===== src/rtl/game_flow_fsm.sv =====
// ---------------------------------------------------------------------------
// game_flow_fsm
//   Master game sequencer. Drives the counter bank (clear and enables), issues
//   the one-cycle score increment and explosion-load pulses, runs the recovery
//   window, and tracks remaining lives and the game-over condition.
//
// Ports
//   clk                   in   system clock
//   reset                 in   asynchronous, active-high reset
//   start                 in   single-cycle start request
//   collision             in   level: player overlaps an obstacle
//   startCycle            in   pulse: obstacle cycle period elapsed
//   explosionDone         in   level: explosion counter reached zero
//   recover               in   pulse: recover counter reached zero
//   timeUp                in   sticky level: game time expired
//   CounterClear          out  synchronous clear to all game counters
//   ChangeStateCounterEn  out  obstacle state-change reload enable
//   CycleWaitCounterEn    out  obstacle cycle reload enable
//   ScoreInc              out  registered one-cycle score increment
//   runOver               out  registered one-cycle explosion-counter load
//   StartRecover          out  recover-counter run enable
//   gameActive            out  high in RUN, HIT and RECOVER
//   gameOver              out  high in OVER
//   livesLeft             out  remaining lives
//   state                 out  current state code (debug / overlay)
// ---------------------------------------------------------------------------
module game_flow_fsm #(
    parameter int LIVES      = 3,
    parameter int LIVES_W    = 2,
    parameter int EXP_IGNORE = 2
) (
    input  logic               clk,
    input  logic               reset,
    input  logic               start,
    input  logic               collision,
    input  logic               startCycle,
    input  logic               explosionDone,
    input  logic               recover,
    input  logic               timeUp,
    output logic               CounterClear,
    output logic               ChangeStateCounterEn,
    output logic               CycleWaitCounterEn,
    output logic               ScoreInc,
    output logic               runOver,
    output logic               StartRecover,
    output logic               gameActive,
    output logic               gameOver,
    output logic [LIVES_W-1:0] livesLeft,
    output logic [2:0]         state
);

    typedef enum logic [2:0] {
        S_IDLE    = 3'd0,
        S_CLEAR   = 3'd1,
        S_RUN     = 3'd2,
        S_HIT     = 3'd3,
        S_RECOVER = 3'd4,
        S_OVER    = 3'd5
    } state_t;

    // Wide enough to hold EXP_IGNORE; the counter saturates there.
    localparam int HC_W = $clog2(EXP_IGNORE + 1) + 1;
    localparam logic [HC_W-1:0]    HIT_THRESH = HC_W'(EXP_IGNORE);
    localparam logic [LIVES_W-1:0] LIVES_INIT = LIVES_W'(LIVES);
    localparam logic [LIVES_W-1:0] ONE_LIFE   = LIVES_W'(1);

    state_t              state_q, state_d;
    logic [LIVES_W-1:0]  lives_q, lives_d;
    logic [HC_W-1:0]     hit_cnt_q, hit_cnt_d;   // cycles spent in HIT so far
    logic                rec_seen_q, rec_seen_d; // first recover pulse seen
    logic                score_inc_q, score_inc_d;
    logic                run_over_q, run_over_d;

    always_ff @(posedge clk or posedge reset) begin
        if (reset) begin
            state_q     <= S_IDLE;
            lives_q     <= '0;
            hit_cnt_q   <= '0;
            rec_seen_q  <= 1'b0;
            score_inc_q <= 1'b0;
            run_over_q  <= 1'b0;
        end else begin
            state_q     <= state_d;
            lives_q     <= lives_d;
            hit_cnt_q   <= hit_cnt_d;
            rec_seen_q  <= rec_seen_d;
            score_inc_q <= score_inc_d;
            run_over_q  <= run_over_d;
        end
    end

    always_comb begin
        state_d     = state_q;
        lives_d     = lives_q;
        hit_cnt_d   = hit_cnt_q;
        rec_seen_d  = rec_seen_q;
        score_inc_d = 1'b0;
        run_over_d  = 1'b0;
        case (state_q)
            S_IDLE: begin
                if (start) state_d = S_CLEAR;
            end
            S_CLEAR: begin
                // timeUp is still being cleared by CounterClear here, so it
                // is deliberately not looked at.
                lives_d = LIVES_INIT;
                state_d = S_RUN;
            end
            S_RUN: begin
                if (timeUp) begin
                    state_d = S_OVER;
                end else if (collision) begin
                    state_d    = S_HIT;
                    hit_cnt_d  = '0;
                    run_over_d = 1'b1;   // lands in the first HIT cycle
                end else if (startCycle) begin
                    score_inc_d = 1'b1;
                end
            end
            S_HIT: begin
                if (timeUp) begin
                    state_d = S_OVER;
                end else if ((hit_cnt_q >= HIT_THRESH) && explosionDone) begin
                    // explosionDone may still be stale from before the load
                    // issued by runOver, hence the ignore window above.
                    if (lives_q <= ONE_LIFE) begin
                        lives_d = '0;
                        state_d = S_OVER;
                    end else begin
                        lives_d    = lives_q - ONE_LIFE;
                        rec_seen_d = 1'b0;
                        state_d    = S_RECOVER;
                    end
                end else if (hit_cnt_q < HIT_THRESH) begin
                    hit_cnt_d = hit_cnt_q + 1'b1;
                end
            end
            S_RECOVER: begin
                // Exiting on the second pulse guarantees at least one full
                // recover period of invulnerability; collision is ignored.
                if (timeUp) begin
                    state_d = S_OVER;
                end else if (recover) begin
                    if (rec_seen_q) state_d = S_RUN;
                    else            rec_seen_d = 1'b1;
                end
            end
            S_OVER: begin
                if (start) state_d = S_CLEAR;
            end
            default: begin
                state_d = S_IDLE;
            end
        endcase
    end

    assign CounterClear         = (state_q == S_IDLE) || (state_q == S_CLEAR);
    assign gameActive           = (state_q == S_RUN) || (state_q == S_HIT) ||
                                  (state_q == S_RECOVER);
    assign ChangeStateCounterEn = gameActive;
    assign CycleWaitCounterEn   = gameActive;
    assign StartRecover         = (state_q == S_RECOVER);
    assign gameOver             = (state_q == S_OVER);
    assign ScoreInc             = score_inc_q;
    assign runOver              = run_over_q;
    assign livesLeft            = lives_q;
    assign state                = state_q;

endmodule

===== config.mk =====
export PLATFORM = asap7
export DESIGN_NAME = game_flow_fsm
export DESIGN_NICKNAME = d
export VERILOG_FILES = /design/src/rtl/game_flow_fsm.sv
export SDC_FILE = /design/constraint.sdc
export NUM_CORES = 1
export LEC_CHECK = 0
export ABC_AREA = 1
export BUFFER_PORTS_ARGS = -buffer_cell BUFx2_ASAP7_75t_R
export CAP_MARGIN = 25
export CORE_MARGIN = 3
export CORE_UTILIZATION = 35
export CORNER = WC
export CTS_CLUSTER_SIZE = 12
export DETAILED_ROUTE_END_ITERATION = 10
export PLACE_DENSITY_LB_ADDON = 0.1
export SYNTH_ARGS = -nofsm -noshare
export SYNTH_HDL_FRONTEND = slang
export SYNTH_SLANG_ARGS = --single-unit

===== constraint.sdc =====
# times in ps, capacitances in fF
create_clock -name clk -period 520 [get_ports clk]
set_input_delay 104 -clock clk [delete_from_list [all_inputs] [get_ports clk]]
set_output_delay 104 -clock clk [all_outputs]
set_load 10 [all_outputs]

==> After elaboration in Yosys (flattened, before gate mapping) <==
Cells that the tools add are included.
W data, S select, Z words.
{ "op_classes": {"add_sub_neg": 2, "order_cmp": 3, "eq_ne": 19, "muxes": 33, "reduce_logical": 13} }
{ "op_table": {"columns": ["cell", "count"], "rows": [
  ["$mux W3", 13],
  ["$ne A2 B2 Y1 const B", 9],
  ["$pmux W3 S5", 1],
  ["$mux W1", 13],
  ["$reduce_and A6 Y1", 2],
  ["$ne A3 B3 Y1 const B", 3],
  ["$eq A3 B2 Y1 const B", 2],
  ["$eq A3 B3 Y1 const B", 2],
  ["$mux W2", 3],
  ["$pmux W3 S2", 1],
  ["$reduce_bool A2 Y1", 3],
  ["$reduce_and A5 Y1", 1],
  ["$pmux W2 S2", 1],
  ["$add A3 B1 Y3 const B", 1],
  ["$eq A3 B1 Y1 const B", 1],
  ["$ge A3 B2 Y1 const B", 1],
  ["$logic_not A3 Y1", 1],
  ["$logic_or A1 B1 Y1", 3],
  ["$lt A3 B2 Y1 const B", 1],
  ["$ne A3 B2 Y1 const B", 1],
  ["$reduce_and A3 Y1", 1],
  ["$le A2 B1 Y1 const B", 1],
  ["$ne A2 B1 Y1 const B", 1],
  ["$pmux W1 S2", 1],
  ["3 further kinds", 3]
]} }
{ "totals": {"register_bits": 11, "out_inout_bits": 13, "elab_cells": 76} }

==> Longest topological paths before layout <==
Gate-level depths: netlist of run 1.
{ "logic_depth": {"ltp_word": 5, "mapped_depth": 9, "ltp_nobuf": 8} }

==> Least setup slack after synthesis of run 1 <==
No wires, ideal clock.
{ "synth_path": {"path_kind": "register -> output", "start": "register state_q[1] (netlist: state[1])", "end": "output CycleWaitCounterEn", "t_arrival_ps": 384.8, "path_slack_ps": 31.2, "stages_incl_launch_ff": 6, "path_buffers": 2, "cell_sequence": "DFFASRHQNx1 BUFx12f INVx8 NAND2x2 NAND2x1 BUFx2"} }
{ "synth_between": {"elab_chain_cells": 3, "word_cells_on_any_way": 5, "cone_classes": "3 x eq/ne; 2 x reduce/logical"} }
{ "synth_lines": {"columns": ["element", "line_no", "rtl"], "rows": [
  ["start, declared", "67", "state_t state_q, state_d;"],
  ["start signal, assigned", "83", "state_q <= state_d;"],
  ["$eq A3 B2 Y1", "158", "assign gameActive = (state_q == S_RUN) || (state_q == S_HIT) ||"],
  ["$logic_or A1 B1 Y1", "158", null],
  ["$logic_or A1 B1 Y1 (*)", "158", null],
  ["end, declared", "42", "output logic CycleWaitCounterEn,"]
]} }
Every way passes the cells marked *; elsewhere a longest branch is shown, timed or not.

==> Worst setup path in the final report of run 1 <==
{ "layout_path": {"start": "register state_q[1] (netlist: state[1])", "end": "output gameActive"} }
{ "layout_between": {"elab_chain_cells": 3, "word_cells_on_any_way": 5, "cone_classes": "3 x eq/ne; 2 x reduce/logical"} }
{ "layout_lines": {"columns": ["element", "line_no", "rtl"], "rows": [
  ["$eq A3 B2 Y1", "158", null],
  ["$logic_or A1 B1 Y1", "158", null],
  ["$logic_or A1 B1 Y1 (*)", "158", null],
  ["end, declared", "46", "output logic gameActive,"]
]} }
Marks and branches as above.

==> flow_summary.json, run 1 <==
{
  "via_per_inst": 5.09,
  "post-route-cell-area_um2": 18.1,
  "worstSetupPathType": "reg -> out",
  "p_leak_uw": 0.175,
  "cts_setup_buffers": 0,
  "die_x_um": 12.5,
  "cts_made_buffers": 3,
  "drtPass1Iterations": 3,
  "irDropWorstVdd_mv": 2.05,
  "finalCritPeriodShare_pct": 94.3,
  "yosysMostFrequentCell": "NOR2x1",
  "worst-path-stages": 5,
  "maxSlewViolCount": 0,
  "cp-endpoint": "gameActive",
  "outcome": "complete, no violations",
  "worst-path-buf-inv": 3,
  "insertion_delay_ps": 60,
  "maxCapViolCount": 0,
  "synth-seq-area-share_pct": 27.9,
  "p_per_area_nw_per_um2": 10900,
  "num_antenna_cells": 0,
  "slowest_stage": "DFFASRHQNx1",
  "place_area_um2": 17.5,
  "fin_nets": 158,
  "syn_avg_cell_area_um2": 0.131,
  "cts-root-buf": "BUFx2",
  "synth-async-reset-ratio_pct": 100,
  "cp-end-kind": "primary output",
  "reg2reg_depth": 7,
  "place_ws_ps": 82.0,
  "synth_top_area_share_pct": 27.9,
  "numClockSinks": 11,
  "cp.arrival_ps": 386,
  "num_vias": 993,
  "synth-simple-area-share_pct": 41.5,
  "synth_comb_area_leader": "simple AND/OR/NAND/NOR gates",
  "synth_warnings": 1,
  "gr-usage-m2_pct": 4.57,
  "critPathLaunch": "state[1]",
  "reg2reg_to": "hit_cnt_q[0]",
  "grt_pass1_vias": 972,
  "dr.first_iter.drc_count": 20,
  "drt_wl_total_um": 310,
  "die-area_um2": 157,
  "layout_setup_ws_ps": 29.7,
  "busiest_layer": "M3",
  "instances_no_fill": 195,
  "post-route-min-period_ps": 490,
  "start_util_pct": 37.1,
  "grtUsagem3_pct": 4.78,
  "rrSetupSlack_ps": 82,
  "syn_inst": 114,
  "fin_worst_skew_ps": 4.59,
  "cts_tree": "done",
  "cp_top_family": "buffers and inverters",
  "crit_path_start_kind": "flop",
  "rr_startpoint": "state[0]",
  "rsz0062_at_grt": "false",
  "synthesis.area_um2": 14.9,
  "crit_required_ps": 416,
  "cts_max_level": 1,
  "path_clk_slew_ps": 33,
  "worst_pin_slew_ps": 153,
  "post-place-cells": 187,
  "ioPinCount": 21,
  "hpwlAfterDp_um": 272,
  "synthTopCellsByCount": "NOR2x1 (16), NAND2x1 (15), INVx1 (14), OAI21x1 (14), DFFASRHQNx1 (11)",
  "clk_path_buf_depth": 2,
  "hp-class": "in -> reg",
  "post_cts_resized": 0,
  "synth_compound_area_share_pct": 15.9,
  "ys_ff_latch": 11,
  "yosysTopAreaCell": "DFFASRHQNx1",
  "drc": 0,
  "rows": 23,
  "setup_tns_ps": 0,
  "synth_cell_types": 24,
  "ys_top_cells_by_area": "DFFASRHQNx1 (28%), OAI21x1 (11%), NOR2x1 (9.4%), NAND2x1 (8.8%), NAND2x2 (5.9%)",
  "cpPeakStageDelay_ps": 90,
  "core_um2": 40.2,
  "grt_overflow_total": 0,
  "hold_viol": 0,
  "yosys.area_share.adder_pct": 0,
  "use_m4_pct": 1.66,
  "place.port_buffers": 20,
  "grt_pass1_wl_um": 474,
  "setup_viol": 0,
  "syn_to_final_growth_pct": 21.2,
  "gp_congestion": 0.465,
  "groute.usage.overall_pct": 2.47,
  "die_h_um": 12.5,
  "relSlewSlack_pct": 52.2,
  "synth_flop_cell": "DFFASRHQNx1",
  "crit_chain": "BUFx3 > INVx8 > NAND2x2 > NAND2x1 > BUFx2",
  "ant_nets": 0,
  "drive_above_1_share_pct": 36.2,
  "grt_max_degree": 12,
  "synth_xor_area_share_pct": 1.07,
  "hold_buffers": 0,
  "fmax_ghz": 2.04,
  "crit_fanout": 9,
  "post_drt_wl_per_cell_um": 1.59
}
[routing by layer]
layer	share of wire [%]	wire length, µm
M2	35	110
M3	47	146
M4	9.4	29
M5	7.7	24
M6	0	0
M7	0	0
[power by group]
| part | total [µW] | internal [µW] | switching (µW) |
|---|---|---|---|
| Combinational | 149 | 46.1 | 103 |
| Sequential | 35.2 | 26.6 | 8.60 |
| Clock | 13.0 | 6.06 | 6.90 |
| Total | 197 | 78.7 | 118 |
[stage by stage]
stage / total power, µW / util, % / hold WS, ps
after floorplan: 171 / - / 84.2
after CTS: 197 / 44.2 / 61.4
after global placement: 183 / 43.5 / 87.4
after global routing: 206 / 45.0 / 59.2
after detailed placement: 184 / 43.5 / 88.3
final: 197 / 45.0 / 63.8
[state kept, by name, summed over array words and instances, names as in the netlist]
signal	count
hit_cnt_q	3
state	3
livesLeft	2
ScoreInc	1
rec_seen_q	1
runOver	1
[cell usage in the layout (no fill, tap or decap), drive strengths merged]
| cell | netlist | final |
|---|---|---|
| BUF | 5 | 30 |
| NAND2 | 21 | 21 |
| NOR2 | 19 | 19 |
| INV | 19 | 19 |
| OAI21 | 14 | 14 |
| DFFASRHQN | 11 | 11 |
| TIEHI | 1 | 11 |
| NAND3 | 6 | 6 |
| AND2 | 5 | 5 |
| AOI21 | 4 | 4 |
| AO21 | 2 | 2 |
| AND3 | 2 | 2 |
| OR3 | 1 | 1 |
| XNOR2 | 1 | 1 |
| NOR3 | 1 | 1 |
| OR2 | 1 | 1 |
| OA21 | 1 | 1 |
[cell type report]
type | count | area (µm²)
Fill cell | 230 | 22.1
Inverter | 19 | 1.17
Timing Repair Buffer | 26 | 1.91
Clock buffer | 4 | 0.292
Tap cell | 46 | 1.34
Sequential cell | 11 | 4.17
Multi-Input combinational cell | 78 | 8.73
Tie cell | 11 | 0.481
[worst min path at each step]
stage / cells past startpoint / end / from / slack (ps)
after global placement: 1 / livesLeft[1] / livesLeft[1] / 87
final: 2 / ScoreInc / startCycle / 64
after global routing: 2 / ScoreInc / startCycle / 59
after floorplan: 1 / livesLeft[1] / livesLeft[1] / 84
after detailed placement: 1 / livesLeft[1] / livesLeft[1] / 88
after CTS: 2 / ScoreInc / startCycle / 61
[cell families after synthesis]
family | Yosys count
AOI/OAI and AO/OA | 21
xor gates and xnor gates | 1
buffers and inverters | 24
DFF | 11
other | 1
and+or+nand+nor | 56
No activity file was read; power rests on OpenSTA's default activity.
==> inputs of run 2 (changes only) <==
--- a/config.mk
+++ b/config.mk
@@ -13,7 +13,7 @@
 export CORNER = WC
 export CTS_CLUSTER_SIZE = 12
 export DETAILED_ROUTE_END_ITERATION = 10
-export PLACE_DENSITY_LB_ADDON = 0.1
+export PLACE_DENSITY = 0.64
 export SYNTH_ARGS = -nofsm -noshare
 export SYNTH_HDL_FRONTEND = slang
 export SYNTH_SLANG_ARGS = --single-unit
==> run 2 against run 1 <==
Effect of this change:
- first-iteration DRC count decreased by 75%
- sequential share of layout area down 0.20 points
- non-clock buffer count up 1
- worst setup slack better by 6.5 ps
- die area is the same
- cell count grew 0.51%
- clock power barely moved
- final area increased by 0.89%
- largest cell class unchanged
==> flow_summary.json, run 2 (synthesis gave the netlist of run 1 again) <==
{
  "p_per_area_nw_per_um2": 10900,
  "cp_top_family": "buffers and inverters",
  "die_x_um": 12.5,
  "p_switching_uw": 119,
  "internal-power_uw": 80.2,
  "post-route-min-period_ps": 484,
  "dr.first_iter.drc_count": 5,
  "hold_path_depth": 2,
  "cts_made_buffers": 3,
  "dr_wl_m3_um": 155,
  "drtPass1Iterations": 3,
  "die_h_um": 12.5,
  "num_vias": 1000,
  "utilization_pct": 45.4,
  "finalCritPeriodShare_pct": 93.0,
  "relSlewSlack_pct": 52.7,
  "cpPeakStageDelay_ps": 89,
  "gp_congestion": 0.477,
  "p_leak_uw": 0.179,
  "grt_pass1_vias": 984,
  "drt_wl_total_um": 306,
  "comb_power_share_pct": 77.3,
  "critPathLaunch": "state[1]",
  "hpwlAfterDp_um": 271,
  "crit_required_ps": 416,
  "via_per_inst": 5.10,
  "hp-class": "in -> reg",
  "syn_to_final_growth_pct": 22.3,
  "fin_worst_skew_ps": 4.29,
  "crit_chain": "BUFx3 > INVx8 > NAND2x2 > NAND2x1 > BUFx2",
  "rsz0062_at_grt": "false",
  "core_um2": 40.2,
  "worst-path-buf-inv": 3,
  "m4_length_um": 28,
  "hold_start": "startCycle",
  "maxSlewViolCount": 0,
  "worst-path-stages": 5,
  "start_util_pct": 37.1,
  "multiInputGateArea_um2": 8.73,
  "wl_m2_um": 103,
  "irDropWorstVdd_mv": 2.28,
  "drc": 0,
  "numClockSinks": 11,
  "post_drt_wl_per_cell_um": 1.56,
  "cts_max_level": 1,
  "place.port_buffers": 20,
  "ioPinCount": 21,
  "rows": 23,
  "worst_pin_slew_ps": 151,
  "crit_fanout": 9,
  "final_cell_mix": "BUFx2 (28), NOR2x1 (16), NAND2x1 (15)",
  "setup_viol": 0,
  "drive_above_1_share_pct": 36.7,
  "cp.arrival_ps": 380,
  "fin_nets": 159,
  "cts_tree": "done",
  "worstSetupPathType": "reg -> out",
  "die-area_um2": 157,
  "slowest_stage": "DFFASRHQNx1",
  "rr_startpoint": "state[1]",
  "layout.cells.most_common": "BUFx2",
  "ff_latch_area_um2": 4.17,
  "grt_max_degree": 12,
  "path_clk_slew_ps": 34,
  "seqPwrFrac_pct": 16.3,
  "fillers": 220,
  "outcome": "complete, no violations",
  "fmax_ghz": 2.07,
  "swShare_pct": 59.7,
  "hold_viol": 0,
  "num_antenna_cells": 0,
  "maxCapViolCount": 0,
  "ant_nets": 0,
  "groute.usage.overall_pct": 2.53,
  "grt_overflow_total": 0,
  "cp-end-kind": "primary output",
  "grt_pass1_wl_um": 489,
  "power.share.clock_pct": 6.4,
  "cts-root-buf": "BUFx2",
  "setup_tns_ps": 0,
  "clk_path_buf_depth": 2,
  "holdWs_ps": 63.1,
  "insertion_delay_ps": 60,
  "reg2reg_depth": 7,
  "crit_path_start_kind": "flop"
}
==> run 2: what timing repair did <==
action                     4_1_cts  5_1_grt
gates resized for setup          0        0
setup endpoints to repair        0        3
setup buffers                    0        5
hold buffers                     0        0
==> run 2: final timing paths <==
check                                      to  slack, ps
setup / recovery           CycleWaitCounterEn         36
hold / removal                       ScoreInc         63
setup reg to reg                     state[2]        125
hold reg to reg                  livesLeft[1]         88
max in group asynchronous            state[0]        409
min in group asynchronous            ScoreInc         75
==> run 2: routing by layer <==
layer | track usage, % | vias up | share of wire [%]
M1 | - | 406 | -
M2 | 4.64 | 539 | 34
M3 | 4.98 | 41 | 51
M4 | 1.71 | 14 | 9.2
M5 | 1.05 | 0 | 6.2
M6 | 0 | 0 | 0
M7 | 0 | - | 0
==> run 2: per-stage QoR <==
step / cell area, µm² / std cells / worst slack (ps) / power (µW)
detailed placement: 17.5 / 187 / 80.5 / 184
global route: 18.3 / 196 / 19.3 / 208
global placement: 17.5 / 187 / 85.7 / 183
floorplan: 15.4 / 124 / 31.2 / 171
CTS: 17.8 / 191 / 5.60 / 197
finish: 18.3 / 196 / 36.2 / 199
==> run 2: area by class of cell <==
| type | instances | area share, % |
|---|---|---|
| sequential | 11 | 22.8 |
| multi-input combinational | 78 | 47.8 |
| timing repair buffer | 27 | 11.3 |
| clock buffer | 4 | 1.60 |
| inverter | 19 | 6.39 |
| tap | 46 | 7.35 |
| tie | 11 | 2.64 |
==> run 2: power groups by stage <==
stage | clock network (µW) | registers (µW) | logic [µW]
floorplan | 0 | 32.6 | 138
global placement | 0 | 37.0 | 146
detailed placement | 0 | 37.3 | 147
CTS | 13.2 | 36.8 | 147
global route | 13.9 | 32.9 | 161
finish | 12.8 | 32.4 | 154
==> inputs of run 3 (changes only) <==
--- a/config.mk
+++ b/config.mk
@@ -8,12 +8,14 @@
 export ABC_AREA = 1
 export BUFFER_PORTS_ARGS = -buffer_cell BUFx2_ASAP7_75t_R
 export CAP_MARGIN = 25
+export CORE_ASPECT_RATIO = 1.5
 export CORE_MARGIN = 3
 export CORE_UTILIZATION = 35
 export CORNER = WC
 export CTS_CLUSTER_SIZE = 12
 export DETAILED_ROUTE_END_ITERATION = 10
 export PLACE_DENSITY = 0.64
+export SETUP_SLACK_MARGIN = 2.0
 export SYNTH_ARGS = -nofsm -noshare
 export SYNTH_HDL_FRONTEND = slang
 export SYNTH_SLANG_ARGS = --single-unit
==> run 3 against run 2 <==
Effect of this change:
- fmax rose by 0.10%
- clock power rose by 4%
- combinational power barely moved
- highest routed layer unchanged
- critical path depth did not move
- sequential share of layout area fell by 0.34 points
- largest cell class unchanged
- via count fell by 0.60%
- critical endpoint is now gameActive
- wire length rose by 1.6%
- largest power group unchanged
- cell count rose by 4.6%
- clock skew rose by 0.32 ps
- utilization rose by 0.96 points
- sequential cell count did not move
==> flow_summary.json, run 3 (synthesis gave the netlist of run 1 again) <==
{
  "cts-root-buf": "BUFx2",
  "utilization_pct": 46.3,
  "grt_pass1_wl_um": 494,
  "clk_path_buf_depth": 2,
  "wl_m2_um": 99,
  "instances_no_fill": 205,
  "insertion_delay_ps": 61,
  "core_um2": 40.0,
  "cts_made_buffers": 3,
  "worstSetupPathType": "reg -> out",
  "grt_overflow_total": 0,
  "maxSlewViolCount": 0,
  "die-area_um2": 159,
  "post-route-min-period_ps": 483,
  "outcome": "complete, no violations",
  "final_cell_mix": "BUFx2 (27), NOR2x1 (16), NAND2x1 (15)",
  "setup_viol": 0,
  "place.port_buffers": 20,
  "post_cts_resized": 0,
  "worst_pin_slew_ps": 156,
  "syn_to_final_growth_pct": 24.1,
  "grt_pass1_vias": 994,
  "fillers": 230,
  "ant_nets": 0,
  "drc": 0,
  "irDropWorstVdd_mv": 5.47,
  "num_antenna_cells": 0,
  "dr_wl_m3_um": 154,
  "fmax_ghz": 2.07,
  "post-route-cell-area_um2": 18.5,
  "crit_path_start_kind": "flop",
  "path_clk_slew_ps": 37,
  "finalCritPeriodShare_pct": 92.9,
  "drtPass1Iterations": 2,
  "fin_nets": 158,
  "grt_max_degree": 12,
  "drt_wl_total_um": 311,
  "cts_tree": "done",
  "hp-class": "in -> reg",
  "layout.cells.most_common": "BUFx2",
  "via_per_inst": 4.85,
  "hold_viol": 0,
  "setup_tns_ps": 0,
  "maxCapViolCount": 0,
  "place_area_um2": 17.8,
  "rsz0062_at_grt": "false",
  "p_leak_uw": 0.179,
  "post-place-cells": 197,
  "num_vias": 994,
  "drive_above_1_share_pct": 36.2,
  "relSlewSlack_pct": 51.3,
  "post_drt_wl_per_cell_um": 1.52,
  "cts_max_level": 1,
  "cp.arrival_ps": 379,
  "numClockSinks": 11,
  "p_per_area_nw_per_um2": 10800,
  "cp-end-kind": "primary output",
  "start_util_pct": 37.3,
  "gp_congestion": 0.460,
  "hpwlAfterDp_um": 272,
  "crit_fanout": 9,
  "die_h_um": 14.0,
  "fin_worst_skew_ps": 4.62,
  "die_x_um": 11.3,
  "crit_required_ps": 416,
  "groute.usage.overall_pct": 2.49,
  "rows": 28,
  "ioPinCount": 21,
  "holdWs_ps": 62.6,
  "dr.first_iter.drc_count": 2,
  "m4_length_um": 37
}
## run 3: final timing paths
check / from / endpoint / slack, ps / cells past startpoint
worst max-delay path: state[1] / gameActive / 37 / 5
worst min-delay path: startCycle / ScoreInc / 63 / 2
worst max register to register: state[2] / state[2] / 123 / 8
worst min register to register: livesLeft[1] / livesLeft[1] / 86 / 1
max in group asynchronous: reset / hit_cnt_q[0] / 409 / 2
min in group asynchronous: reset / livesLeft[1] / 74 / 2
## run 3: routing by layer
metal,GRT usage [%],share of wire [%]
M7,0,0
M6,0,0
M5,1.23,6.4
M4,1.67,12
M3,4.94,50
M2,4.37,32
## run 3: per-stage QoR
step | setup WS (ps) | power, µW
after global placement | 85.6 | 182
final | 36.7 | 199
after detailed placement | 82.3 | 183
after CTS | 8.24 | 196
after floorplan | 31.2 | 171
after global routing | 23.6 | 208
## run 3: what timing repair did
| item | 4_1_cts | 5_1_grt |
|---|---|---|
| endpoints found under the setup margin | 0 | 3 |
| setup buffers | 0 | 4 |
| hold buffers | 0 | 0 |
## run 3: layout make-up
class	count	area [µm²]	area share [%]
Timing Repair Buffer	26	2.06	11.1
Sequential cell	11	4.17	22.5
Clock buffer	4	0.292	1.57
Tap cell	56	1.63	8.81
Tie cell	11	0.481	2.60
Inverter	19	1.17	6.29
Multi-Input combinational cell	78	8.73	47.1
## run 3: critical path, stage by stage, from the launching register on
cell	delay, ps
DFFASRHQNx1	90
BUFx3	61
INVx8	21
NAND2x2	32
NAND2x1	41
BUFx2	69
## run 3: report_power, final
| group | total, µW | switching, µW | internal (µW) | leakage (µW) |
|---|---|---|---|---|
| sequential | 32.8 | 6.18 | 26.6 | 0.0235 |
| clock | 13.3 | 7.22 | 6.06 | 0.00377 |
| combinational | 153 | 105 | 47.7 | 0.152 |
| total | 199 | 119 | 80.3 | 0.179 |
